File: config.mk
export PLATFORM = asap7
export DESIGN_NAME = lc3b_hazard_stall_ctrl
export DESIGN_NICKNAME = d
export VERILOG_FILES = /design/src/rtl/lc3b_hazard_stall_ctrl.sv
export SDC_FILE = /design/constraint.sdc
export NUM_CORES = 1
export LEC_CHECK = 0
export ABC_AREA = 1
export BUFFER_PORTS_ARGS = -buffer_cell BUFx3_ASAP7_75t_R
export CAP_MARGIN = 0
export CORE_UTILIZATION = 57
export CORNER = BC
export CTS_CLUSTER_SIZE = 20
export DETAILED_ROUTE_END_ITERATION = 8
export GPL_TIMING_DRIVEN = 0
export PLACE_DENSITY = 0.81
export SLEW_MARGIN = 20
export SYNTH_ARGS = -nofsm -noshare
export SYNTH_HDL_FRONTEND = slang
export SYNTH_SLANG_ARGS = --single-unit
File: constraint.sdc
# times in ps, capacitances in fF
create_clock -name clk -period 280 [get_ports clk]
set_input_delay 56 -clock clk [delete_from_list [all_inputs] [get_ports clk]]
set_output_delay 56 -clock clk [all_outputs]
set_load 2 [all_outputs]
File: src/rtl/lc3b_hazard_stall_ctrl.sv
// lc3b_hazard_stall_ctrl
// Hazard and stall controller for the 5-stage LC-3b pipeline. It decides each
// cycle which pipeline registers load, when ID/EX captures the all-zero NOP
// control word, and when IF/ID is squashed.
// It handles three cases:
//   - memory-wait freezes
//   - load-use bubbles
//   - taken-branch flushes (the branch resolves in MEM)
// Optional feature macro: HAZARD_STATS_EN adds 32-bit event counters
// (stall cycles, load-use bubbles, accepted branches).
module lc3b_hazard_stall_ctrl #(
    parameter int REG_W        = 3,
    parameter int FLUSH_CYCLES = 2,
    parameter int MEM_TIMEOUT  = 255
) (
    input  logic             clk,
    input  logic             rst_n,
    input  logic [REG_W-1:0] id_src1_i,
    input  logic [REG_W-1:0] id_src2_i,
    input  logic             id_use_src1_i,
    input  logic             id_use_src2_i,
    input  logic             ex_mem_read_i,
    input  logic [REG_W-1:0] ex_dest_i,
    input  logic             imem_resp_i,
    input  logic             dmem_req_i,
    input  logic             dmem_resp_i,
    input  logic             branch_taken_i,
    output logic             load_pc_o,
    output logic             load_if_id_o,
    output logic             load_id_ex_o,
    output logic             load_ex_mem_o,
    output logic             load_mem_wb_o,
    output logic             nop_sel_ex_o,
    output logic             flush_if_id_o,
    output logic             mem_timeout_o
`ifdef HAZARD_STATS_EN
    ,
    output logic [31:0]      stat_stall_cycles_o,
    output logic [31:0]      stat_bubbles_o,
    output logic [31:0]      stat_flushes_o
`endif
);

    typedef enum logic [1:0] {
        RUN       = 2'd0,
        MEM_STALL = 2'd1,
        BUBBLE    = 2'd2,
        FLUSH     = 2'd3
    } state_e;

    localparam logic        MULTI_FLUSH  = (FLUSH_CYCLES > 1);
    localparam logic [1:0]  FLUSH_RELOAD = 2'(FLUSH_CYCLES - 1);
    localparam logic [15:0] TIMEOUT_VAL  = 16'(MEM_TIMEOUT);

    state_e      state_q, state_d;
    logic [1:0]  flush_cnt_q, flush_cnt_d;
    logic [15:0] wait_cnt_q, wait_cnt_d;
    logic        mem_timeout_q, mem_timeout_d;

    logic        freeze;
    logic        load_use;
    logic        do_branch;
    logic        do_bubble;
    logic        stall_evt;
    logic        bubble_evt;
    logic        branch_evt;

    assign freeze   = !imem_resp_i | (dmem_req_i & !dmem_resp_i);
    assign load_use = ex_mem_read_i &
                      ((id_use_src1_i & (id_src1_i == ex_dest_i)) |
                       (id_use_src2_i & (id_src2_i == ex_dest_i)));

    // Next-state and output decode: freeze beats branch beats load-use.
    // The outputs are forced to the safe reset pattern while reset is low.
    always_comb begin
        state_d       = state_q;
        flush_cnt_d   = flush_cnt_q;
        wait_cnt_d    = wait_cnt_q;
        mem_timeout_d = mem_timeout_q;
        load_pc_o     = 1'b1;
        load_if_id_o  = 1'b1;
        load_id_ex_o  = 1'b1;
        load_ex_mem_o = 1'b1;
        load_mem_wb_o = 1'b1;
        nop_sel_ex_o  = 1'b0;
        flush_if_id_o = 1'b0;
        do_branch     = 1'b0;
        do_bubble     = 1'b0;
        stall_evt     = 1'b0;
        bubble_evt    = 1'b0;
        branch_evt    = 1'b0;

        if (freeze) begin
            load_pc_o     = 1'b0;
            load_if_id_o  = 1'b0;
            load_id_ex_o  = 1'b0;
            load_ex_mem_o = 1'b0;
            load_mem_wb_o = 1'b0;
            stall_evt     = 1'b1;
            if (wait_cnt_q != TIMEOUT_VAL) begin
                wait_cnt_d = wait_cnt_q + 16'd1;
            end
            if (wait_cnt_d == TIMEOUT_VAL) begin
                mem_timeout_d = 1'b1;
            end
            if (state_q == RUN) begin
                state_d = MEM_STALL;
            end
        end else begin
            wait_cnt_d = '0;
            case (state_q)
                RUN, MEM_STALL: begin
                    state_d = RUN;
                    if (branch_taken_i) begin
                        do_branch = 1'b1;
                    end else if (load_use) begin
                        do_bubble = 1'b1;
                    end
                end
                BUBBLE: begin
                    state_d = RUN;
                    if (branch_taken_i) begin
                        do_branch = 1'b1;
                    end
                end
                FLUSH: begin
                    nop_sel_ex_o  = 1'b1;
                    flush_if_id_o = 1'b1;
                    if (branch_taken_i) begin
                        do_branch = 1'b1;
                    end else if (flush_cnt_q <= 2'd1) begin
                        state_d     = RUN;
                        flush_cnt_d = '0;
                    end else begin
                        flush_cnt_d = flush_cnt_q - 2'd1;
                    end
                end
                default: begin
                    state_d = RUN;
                end
            endcase

            if (do_branch) begin
                nop_sel_ex_o  = 1'b1;
                flush_if_id_o = 1'b1;
                branch_evt    = 1'b1;
                if (MULTI_FLUSH) begin
                    state_d     = FLUSH;
                    flush_cnt_d = FLUSH_RELOAD;
                end else begin
                    state_d     = RUN;
                    flush_cnt_d = '0;
                end
            end else if (do_bubble) begin
                load_pc_o    = 1'b0;
                load_if_id_o = 1'b0;
                nop_sel_ex_o = 1'b1;
                bubble_evt   = 1'b1;
                state_d      = BUBBLE;
            end
        end

        if (!rst_n) begin
            load_pc_o     = 1'b0;
            load_if_id_o  = 1'b0;
            load_id_ex_o  = 1'b0;
            load_ex_mem_o = 1'b0;
            load_mem_wb_o = 1'b0;
            nop_sel_ex_o  = 1'b1;
            flush_if_id_o = 1'b0;
        end
    end

    assign mem_timeout_o = mem_timeout_q;

    // State, flush countdown, memory-wait counter and sticky timeout flag
    always_ff @(posedge clk or negedge rst_n) begin
        if (!rst_n) begin
            state_q       <= RUN;
            flush_cnt_q   <= '0;
            wait_cnt_q    <= '0;
            mem_timeout_q <= 1'b0;
        end else begin
            state_q       <= state_d;
            flush_cnt_q   <= flush_cnt_d;
            wait_cnt_q    <= wait_cnt_d;
            mem_timeout_q <= mem_timeout_d;
        end
    end

`ifdef HAZARD_STATS_EN
    logic [31:0] stat_stall_q, stat_bubble_q, stat_flush_q;

    // Free-running event counters that wrap modulo 2^32
    always_ff @(posedge clk or negedge rst_n) begin
        if (!rst_n) begin
            stat_stall_q  <= '0;
            stat_bubble_q <= '0;
            stat_flush_q  <= '0;
        end else begin
            if (stall_evt) begin
                stat_stall_q <= stat_stall_q + 32'd1;
            end
            if (bubble_evt) begin
                stat_bubble_q <= stat_bubble_q + 32'd1;
            end
            if (branch_evt) begin
                stat_flush_q <= stat_flush_q + 32'd1;
            end
        end
    end

    assign stat_stall_cycles_o = stat_stall_q;
    assign stat_bubbles_o      = stat_bubble_q;
    assign stat_flushes_o      = stat_flush_q;
`else
    logic unused_evt;
    assign unused_evt = stall_evt ^ bubble_evt ^ branch_evt;
`endif

endmodule
# Yosys cells after proc, flatten, opt, wreduce, memory -nomap -nowiden
# Index checks and enable logic that the tools add are counted.
# totals
regBits	21
in_bits	18
output_inout_bits	8
elab_cells	70
# op_classes
add_sub_neg	2
n_lt_le_gt_ge	1
eq_ne	11
muxes	35
bitwise_logic	7
n_reduce_logical	10
# op_table
cell	n
2-to-1 mux 16 bit	3
2-to-1 mux 1 bit	21
2-to-1 mux 2 bit	10
adder 16 x 1 -> 16 bit (second input constant)	1
equality test 16 x 8 -> 1 bit (second input constant)	1
!= test 16 x 8 -> 1 bit (second input constant)	1
!= test 5 bit (second input constant)	2
equality test 3 bit	2
AND reduction 3 bit	2
AND 1 bit	4
equality test 2 bit (second input constant)	2
!= test 2 x 1 -> 1 bit (second input constant)	2
one-hot mux 2 bit (2 select lines)	1
OR reduction 4 bit	1
OR reduction 3 bit	1
equality test 2 x 1 -> 1 bit (second input constant)	1
less-or-equal comparator 2 x 1 -> 1 bit (second input constant)	1
zero test 1 bit	2
zero test 2 bit	1
bitwise OR 1 bit	2
AND reduction 2 bit	1
nonzero test 2 bit	1
OR reduction 2 bit	1
subtractor 2 x 1 -> 2 bit (second input constant)	1
NOT 1 bit	1

# Logic depth before layout (Yosys ltp)
# Gate-level depths: netlist of the first run.
# logic_depth
depth_word	12
depth_mapped	11
depth_no_buf	11

# Worst setup path before layout of the first run
# No wires, ideal clock.
# synth_timing
kind	input -> output
startpoint	in id_src1_i[1]
endpoint	out load_pc_o
t_arrival_ps	161.0
required_ps	224.0
path_slack_ps	63.0
stages	6
n_path_buf	1
cell_sequence	XNOR2x2 -> AND2x2 -> AO32x1 -> NAND2x1 -> AND2x2 -> BUFx2
# synth_between
elab_chain_len	12
# synth_lines
element	line_no	source
start: declaration	18	input logic [REG_W-1:0] id_src1_i,
equality test 3 bit	70	((id_use_src1_i & (id_src1_i == ex_dest_i)) |
AND 1 bit	70	
bitwise OR 1 bit	70	
AND 1 bit	69	assign load_use = ex_mem_read_i &
2-to-1 mux 1 bit	116	end else if (load_use) begin
2-to-1 mux 1 bit	114	if (branch_taken_i) begin
2-to-1 mux 1 bit	111	case (state_q)
2-to-1 mux 1 bit	93	if (freeze) begin
2-to-1 mux 1 bit (4 in series)	--	
end: declaration	28	output logic load_pc_o,
# No other way between the ends. The select of a mux whose other input is x is not followed.

# Worst setup path after layout of the first run
# layout_timing
startpoint	in dmem_req_i
endpoint	out nop_sel_ex_o
# layout_between
elab_chain_len	4
# layout_lines
element	line_no	source
start: declaration	25	input logic dmem_req_i,
AND 1 bit	68	assign freeze = !imem_resp_i | (dmem_req_i & !dmem_resp_i);
bitwise OR 1 bit	68	
2-to-1 mux 1 bit	93	
2-to-1 mux 1 bit	163	if (!rst_n) begin
end: declaration	33	output logic nop_sel_ex_o,
# No other way between the ends.

==> impl_metrics.json, run 1 <==
{
  "grt_use_m3": 0.155,
  "yosysSeqAreaShare": 0.366,
  "slowest_delay_ps": 28,
  "drtIter0Drc": 45,
  "die_area_um2": 66.8,
  "final_cell_area_um2": 26.5,
  "cts.repair.resized": 0,
  "cp_cell_sequence": "BUFx3 -> INVx1 -> OAI21x1 -> INVx1 -> OA21x2 -> NOR2x1 -> OAI21x1 -> BUFx3",
  "worstHoldPathType": "primary input to async pin",
  "start_kind": "primary input",
  "timing.rr.start": "wait_cnt_q[1]",
  "status": "complete, no violations",
  "grt_max_degree": 24,
  "dp_cells": 247,
  "tns_ps": 0,
  "use_m2": 0.133,
  "cp-end-kind": "output pin",
  "via_per_inst": 5.47,
  "dieWidth_um": 8.17,
  "max_cap_viol_count": 0,
  "io-pin-count": 26,
  "drive_above_1_share": 0.367,
  "avgSynthCellArea_um2": 0.137,
  "layout.nets": 226,
  "grt-ovfl-total": 0,
  "min_period_ps": 244,
  "leakagePower_nw": 14.1,
  "htree_levels": 1,
  "die_h_um": 8.17,
  "netlist_area_um2": 21.7,
  "path_clk_slew_ps": 25,
  "cts_root_buffer": "BUFx2",
  "cts_buffers": 3,
  "dp_hpwl_um": 292,
  "cts_tree": "done",
  "rsz0062_at_grt": "no",
  "yosys_warnings": 1,
  "place_congestion": 0.551,
  "drc": 0,
  "first_global_vias": 1454,
  "final_cell_mix": "26 x NOR2x1, 25 x BUFx3, 21 x DFFASRHQNx1, 21 x TIEHIx1, 20 x NAND2x1",
  "hold_viol": 0,
  "cts_setup_buffers": 0,
  "clock-sinks": 21,
  "required_ps": 224,
  "dr.pass1.iters": 2,
  "total_power_w": 0.000214,
  "cp_top_family": "compound AO/OA/AOI/OAI gates",
  "ir_worst_vdd_uv": 2870,
  "power_density_mw_per_mm2": 8080,
  "cts_hold_buf": 0,
  "area_growth_syn_to_layout_pct": 22.1,
  "startpoint": "dmem_req_i",
  "wl_per_cell_um": 1.39,
  "ys_seq_elements": 21,
  "max_freq_mhz": 4100,
  "insertion_delay_ps": 35,
  "antenna_left": 0,
  "num_antenna_cells": 0,
  "arrival_ps": 188,
  "grt_busiest_layer": "M3",
  "place_area_um2": 26.1,
  "clock_skew_ps": 3.32,
  "rows": 22,
  "ys_types": 23,
  "groute.usage.overall": 0.0693,
  "synthCells": 158,
  "final-instance-count-excl-fill": 251,
  "io_buffers": 25,
  "grt_pass1_wl_um": 605,
  "initial_utilization": 0.599,
  "final_common_cell": "NOR2x1",
  "vias": 1374,
  "worstMarginPinSlew_ps": 57.9,
  "crit_slowest_cell": "OAI21x1",
  "coreArea_um2": 36.2,
  "finalCritPeriodShare": 0.871,
  "wirelength_um": 350,
  "path_buf_inv": 4,
  "worstSetupPathType": "primary input to output pin",
  "m4_usage": 0.0297,
  "setup_violations": 0,
  "cp_max_fo": 9,
  "cts_max_path_buffers": 2,
  "drv_slew": 0,
  "slew_headroom": 0.819
}
## state kept, by name, summed over array words and instances, names as in the netlist
signal,flops
mem_timeout_o,1
state_q,2
wait_cnt_q,16
flush_cnt_q,2
## synthesized netlist by cell type
cell type	instances	share of area
AND2x2	14	0.056
AND3x1	4	0.016
AO21x1	6	0.024
AO32x1	1	0.0054
AOI21x1	4	0.021
BUFx2	4	0.013
BUFx6f	1	0.0067
DFFASRHQNx1	21	0.37
INVx1	14	0.028
INVx3	1	0.0034
NAND2x1	20	0.081
NAND2x2	7	0.047
NAND3x1	1	0.0074
NAND3x2	1	0.013
NOR2x1	26	0.10
NOR2x2	3	0.020
NOR3x1	2	0.015
OA21x2	2	0.0094
OAI21x1	11	0.059
OR2x2	1	0.0040
TIEHIx1	1	0.0020
XNOR2x2	3	0.022
XOR2x2	10	0.074
## through the flow
step,hold slack [ps],setup WS (ps),util
after floorplan,35.8,63.0,-
after global placement,36.9,37.6,0.719
after detailed placement,37.5,35.3,0.719
after CTS,20.9,35.7,0.732
after global routing,20.1,29.4,0.732
final,20.8,36.2,0.732
## worst register-to-register path: stages, from the launching register on
cell and delay, ps:
DFFASRHQNx1 55, NOR2x2 20, NAND2x2 17, NOR2x2 21
NAND2x2 24, NAND2x2 12, XOR2x2 27, NAND2x1 8
NOR2x1 9, NAND2x1 8, OAI21x1 9
## power breakdown
part / total, W / leakage [nW] / internal [W] / switching (W)
clock: 0.0000739 / 0.359 / 0.0000387 / 0.0000352
combinational: 0.0000540 / 11.6 / 0.0000266 / 0.0000274
sequential: 0.0000863 / 2.20 / 0.0000791 / 0.00000721
total: 0.000214 / 14.1 / 0.000144 / 0.0000698
## routing by layer
| layer | routed length (µm) | part of all wire | up-vias |
|---|---|---|---|
| M1 | - | - | 562 |
| M2 | 123 | 0.35 | 750 |
| M3 | 187 | 0.53 | 52 |
| M4 | 30 | 0.086 | 10 |
| M5 | 8 | 0.023 | 0 |
| M6 | 0 | 0 | 0 |
| M7 | 0 | 0 | - |
## area by class of cell
class                           count  area [µm²]
Multi-Input combinational cell    116        12.6
Fill cell                         205        9.72
Sequential cell                    21        7.96
Timing Repair Buffer               25        2.19
Tap cell                           44        1.28
Tie cell                           21       0.919
Inverter                           15       0.685
Clock buffer                        4       0.452
Buffer                              5       0.437
## cell families (layout without fill, tap and decap cells)
logic type | count (synthesis) | count (layout) | synth area share
buffers and inverters | 20 | 49 | 0.0517
other | 1 | 21 | 0.00201
xor gates and xnor gates | 13 | 13 | 0.0960
DFF | 21 | 21 | 0.366
and+or+nand+nor | 79 | 79 | 0.364
AOI/OAI and AO/OA | 24 | 24 | 0.119
## final timing paths
kind	end	slack, ps	cells past startpoint
hold / removal	wait_cnt_q[10]	21	1
setup reg to reg	mem_timeout_o	58	10
setup / recovery	nop_sel_ex_o	36	8
min in group clk	mem_timeout_o	38	1
hold reg to reg	mem_timeout_o	38	1
max in group asynchronous	state_q[1]	243	1
Note: power is estimated with default switching activity, not from simulation.
==> run 2, diff against run 1 <==
Settings changed: ABC_CLOCK_PERIOD_IN_PS from default to 280, PLACE_DENSITY 0.81 to 0.77.
==> impl_metrics.json, run 2 (synthesis gave the netlist of run 1 again) <==
{
  "groute.usage.overall": 0.0717,
  "drtIter0Drc": 17,
  "crit_slowest_cell": "OAI21x1",
  "dieWidth_um": 8.17,
  "wl_per_cell_um": 1.38,
  "dr.pass1.iters": 2,
  "cp_top_family": "compound AO/OA/AOI/OAI gates",
  "wirelength_um": 347,
  "insertion_delay_ps": 36,
  "top_register": "wait_cnt_q",
  "place_congestion": 0.521,
  "grt_max_degree": 24,
  "layout.nets": 226,
  "ir_worst_vdd_uv": 3000,
  "cts_buffers": 3,
  "worstSetupPathType": "primary input to output pin",
  "via_per_inst": 5.47,
  "grt_pass1_wl_um": 620,
  "drv_slew": 0,
  "leakagePower_nw": 14.0,
  "cp-end-kind": "output pin",
  "io-pin-count": 26,
  "first_global_vias": 1510,
  "max_cap_viol_count": 0,
  "cts.repair.resized": 0,
  "area_growth_syn_to_layout_pct": 21.4,
  "cp_cell_sequence": "BUFx3 -> INVx1 -> OAI21x1 -> INVx1 -> OA21x2 -> NOR2x1 -> OAI21x1 -> BUFx3",
  "drc": 0,
  "final_cell_area_um2": 26.4,
  "tns_ps": 0,
  "min_period_ps": 243,
  "die_h_um": 8.17,
  "htree_levels": 1,
  "cts_root_buffer": "BUFx2",
  "arrival_ps": 187,
  "cts_tree": "done",
  "final_common_cell": "NOR2x1",
  "final_util": 0.728,
  "vias": 1372,
  "power_density_mw_per_mm2": 7400,
  "cp_max_fo": 9,
  "cts_max_path_buffers": 2,
  "cts_setup_buffers": 0,
  "path_buf_inv": 4,
  "antenna_left": 0,
  "max_freq_mhz": 4120,
  "timing.rr.start": "wait_cnt_q[1]",
  "status": "complete, no violations",
  "coreArea_um2": 36.2,
  "num-fill-cells": 212,
  "cts_hold_buf": 0,
  "hold_viol": 0,
  "setup_violations": 0,
  "num_antenna_cells": 0,
  "io_buffers": 25,
  "drive_above_1_share": 0.367,
  "clock_skew_ps": 3.24,
  "required_ps": 224,
  "die_area_um2": 66.8,
  "clock-sinks": 21,
  "final_cell_mix": "26 x NOR2x1, 25 x BUFx3, 21 x DFFASRHQNx1, 21 x TIEHIx1, 20 x NAND2x1",
  "dp_hpwl_um": 292,
  "finalCritPeriodShare": 0.867,
  "worstMarginPinSlew_ps": 53.4,
  "slowest_delay_ps": 27,
  "largest_register_ffs": 16,
  "rows": 22,
  "start_kind": "primary input",
  "grt-ovfl-total": 0,
  "worstHoldPathType": "primary input to async pin",
  "path_clk_slew_ps": 28,
  "largestRegisters": "wait_cnt_q x16, flush_cnt_q x2, state_q x2",
  "startpoint": "dmem_req_i",
  "slew_headroom": 0.833,
  "initial_utilization": 0.599,
  "place_area_um2": 26.1,
  "rsz0062_at_grt": "no"
}
run 2: changes by cell type in the layout (fill, tap and decap cells not counted), sizes merged:
cell and delta:
BUF -1, INV +1
run 2: power by group:
group | switching [W] | internal, W
Clock | 0.0000379 | 0.0000171
Sequential | 0.00000742 | 0.0000791
Combinational | 0.0000271 | 0.0000266
run 2: path summary, 6_finish.rpt:
kind / to / slack (ps) / cells after the start
max: nop_sel_ex_o / 37 / 8
max in group asynchronous: state_q[0] / 246 / 1
min in group clk: mem_timeout_o / 37 / 1
min reg2reg: mem_timeout_o / 37 / 1
min: wait_cnt_q[10] / 20 / 1
max reg2reg: mem_timeout_o / 63 / 10
run 2: layer usage:
layer / routed length [µm] / part of all wire / track usage
M7: 0 / 0 / 0
M2: 117 / 0.34 / 0.134
M3: 183 / 0.53 / 0.156
M6: 0 / 0 / 0
M5: 18 / 0.052 / 0.0312
M4: 28 / 0.081 / 0.0297
run 2: cell type report:
| type | instances | area, µm² | share of cell area |
|---|---|---|---|
| multi-input cells | 116 | 12.6 | 0.478 |
| flip-flops and latches | 21 | 7.96 | 0.302 |
| repair buffers | 25 | 2.19 | 0.0829 |
| well taps | 44 | 1.28 | 0.0486 |
| tie cells | 21 | 0.919 | 0.0348 |
| inverters | 15 | 0.685 | 0.0260 |
| plain buffers | 5 | 0.437 | 0.0166 |
| clock buffers | 3 | 0.219 | 0.00829 |
| clock inverters | 1 | 0.0875 | 0.00332 |
run 2: stage by stage:
step	std cells	hold WS (ps)	total power, W	setup WS, ps
after detailed placement	247	37.2	0.000143	35.6
after floorplan	178	35.8	0.000126	63.0
after CTS	251	20.1	0.000197	35.6
after global placement	247	36.9	0.000141	38.1
final	251	20.2	0.000195	37.4
after global routing	251	19.0	0.000203	29.3
run 2: worst reg2reg max path, stage delays in order, from the launching register on:
cell and delay (ps):
DFFASRHQNx1 56, NOR2x2 19, NAND2x2 16, NOR2x2 20
NAND2x2 24, NAND2x2 11, XOR2x2 27, NAND2x1 8
NOR2x1 9, NAND2x1 8, OAI21x1 9
==> run 3, diff against run 2 <==
Settings changed: RECOVER_POWER from default to 25.
==> impl_metrics.json, run 3 (synthesis gave the netlist of run 1 again) <==
{
  "status": "complete, no violations",
  "layout.nets": 226,
  "cp-end-kind": "output pin",
  "post-place-ws_ps": 35.6,
  "place_area_um2": 26.1,
  "max_cap_viol_count": 0,
  "place_congestion": 0.521,
  "min_period_ps": 243,
  "rows": 22,
  "crit_slowest_cell": "BUFx2",
  "num-fill-cells": 211,
  "final-instance-count-excl-fill": 251,
  "cts_buffers": 3,
  "final_common_cell": "NOR2x1",
  "tns_ps": 0,
  "die_area_um2": 66.8,
  "path_clk_slew_ps": 28,
  "wirelength_um": 347,
  "worstHoldPathType": "primary input to async pin",
  "layout_setup_ws_ps": 37.0,
  "grt_pass1_wl_um": 620,
  "final_cell_area_um2": 26.4,
  "rrSetupSlack_ps": 63,
  "rsz0062_at_grt": "no",
  "first_global_vias": 1510,
  "final_cell_mix": "26 x NOR2x1, 24 x BUFx3, 21 x DFFASRHQNx1, 21 x TIEHIx1, 20 x NAND2x1",
  "slew_headroom": 0.765,
  "power_density_mw_per_mm2": 7400,
  "cts_hold_buf": 0,
  "path_buf_inv": 4,
  "clock-sinks": 21,
  "antenna_left": 0,
  "cts_max_path_buffers": 2,
  "top_register": "wait_cnt_q",
  "htree_levels": 1,
  "start_kind": "primary input",
  "initial_utilization": 0.599,
  "leakagePower_nw": 13.9,
  "cts_tree": "done",
  "die_h_um": 8.17,
  "max_freq_mhz": 4110,
  "slowest_delay_ps": 34,
  "insertion_delay_ps": 36,
  "finalCritPeriodShare": 0.868,
  "drive_above_1_share": 0.367,
  "ir_worst_vdd_uv": 3000,
  "grt_max_degree": 24,
  "clock_skew_ps": 3.24,
  "drv_slew": 0,
  "io_buffers": 25,
  "largestRegisters": "wait_cnt_q x16, flush_cnt_q x2, state_q x2",
  "drc": 0,
  "dieWidth_um": 8.17,
  "setup_violations": 0,
  "cp_max_fo": 23,
  "worstSetupPathType": "primary input to output pin",
  "worstMarginPinSlew_ps": 75.3,
  "dp_hpwl_um": 292,
  "required_ps": 224,
  "cts.repair.resized": 0,
  "dr.pass1.iters": 2,
  "cp_cell_sequence": "BUFx2 -> INVx1 -> NOR2x1 -> AND2x2 -> BUFx2 -> BUFx3",
  "coreArea_um2": 36.2,
  "grt-ovfl-total": 0,
  "holdWs_ps": 26.5,
  "area_growth_syn_to_layout_pct": 21.3,
  "via_per_inst": 5.47,
  "multi_input_area_um2": 12.6,
  "cts_setup_buffers": 0,
  "cts_root_buffer": "BUFx2",
  "cp_common_cell": "BUFx2",
  "seq_area_um2": 7.96,
  "wl_per_cell_um": 1.38,
  "vias": 1372,
  "arrival_ps": 187,
  "num_antenna_cells": 0,
  "cp_top_family": "buffers and inverters",
  "io-pin-count": 26,
  "largest_register_ffs": 16,
  "groute.usage.overall": 0.0717,
  "hold_viol": 0,
  "drtIter0Drc": 17,
  "dp_cells": 247
}
[run 3: changes by cell type in the layout (fill, tap and decap cells not counted)]
cell	delta
BUFx2	+1
BUFx3	-1
[run 3: per-stage QoR]
step	total power, W	utilization
2_1_floorplan	0.000126	-
6_report	0.000195	0.727
5_1_grt	0.000203	0.727
3_5_place_dp	0.000143	0.719
3_3_place_gp	0.000141	0.719
4_1_cts	0.000197	0.728
[run 3: final cells by class]
class / instances / share of cell area
Buffer: 5 / 0.0166
Timing Repair Buffer: 25 / 0.0824
Sequential cell: 21 / 0.302
Tie cell: 21 / 0.0348
Clock inverter: 1 / 0.00332
Clock buffer: 3 / 0.00830
Multi-Input combinational cell: 116 / 0.478
Tap cell: 44 / 0.0487
Inverter: 15 / 0.0260
[run 3: worst paths after layout]
kind | cells past startpoint | end | start
setup / recovery | 6 | load_pc_o | rst_n
hold / removal | 1 | wait_cnt_q[10] | rst_n
setup reg to reg | 10 | mem_timeout_o | wait_cnt_q[1]
hold reg to reg | 1 | mem_timeout_o | mem_timeout_o
max in group asynchronous | 1 | state_q[0] | rst_n
min in group clk | 1 | mem_timeout_o | mem_timeout_o
[run 3: metal layers]
layer  routed length, µm  up-vias  part of all wire  track usage
M1                     -      562                 -            -
M2                   117      730              0.34        0.134
M3                   183       61              0.53        0.156
M4                    28       19             0.081       0.0297
M5                    18        0             0.052       0.0312
M6                     0        0                 0            0
M7                     0        -                 0            0
[run 3: where the power goes]
group	switching (W)	internal, W
Sequential	0.00000742	0.0000791
Combinational	0.0000271	0.0000265
Clock	0.0000379	0.0000171
[run 3: worst register-to-register path, delay by kind of cell, from the launching register on]
family / cells / stage delay [ps]
AO/OA/AOI/OAI: 1 / 9
XOR/XNOR: 1 / 27
flip-flops: 1 / 56
AND/OR/NAND/NOR: 8 / 115
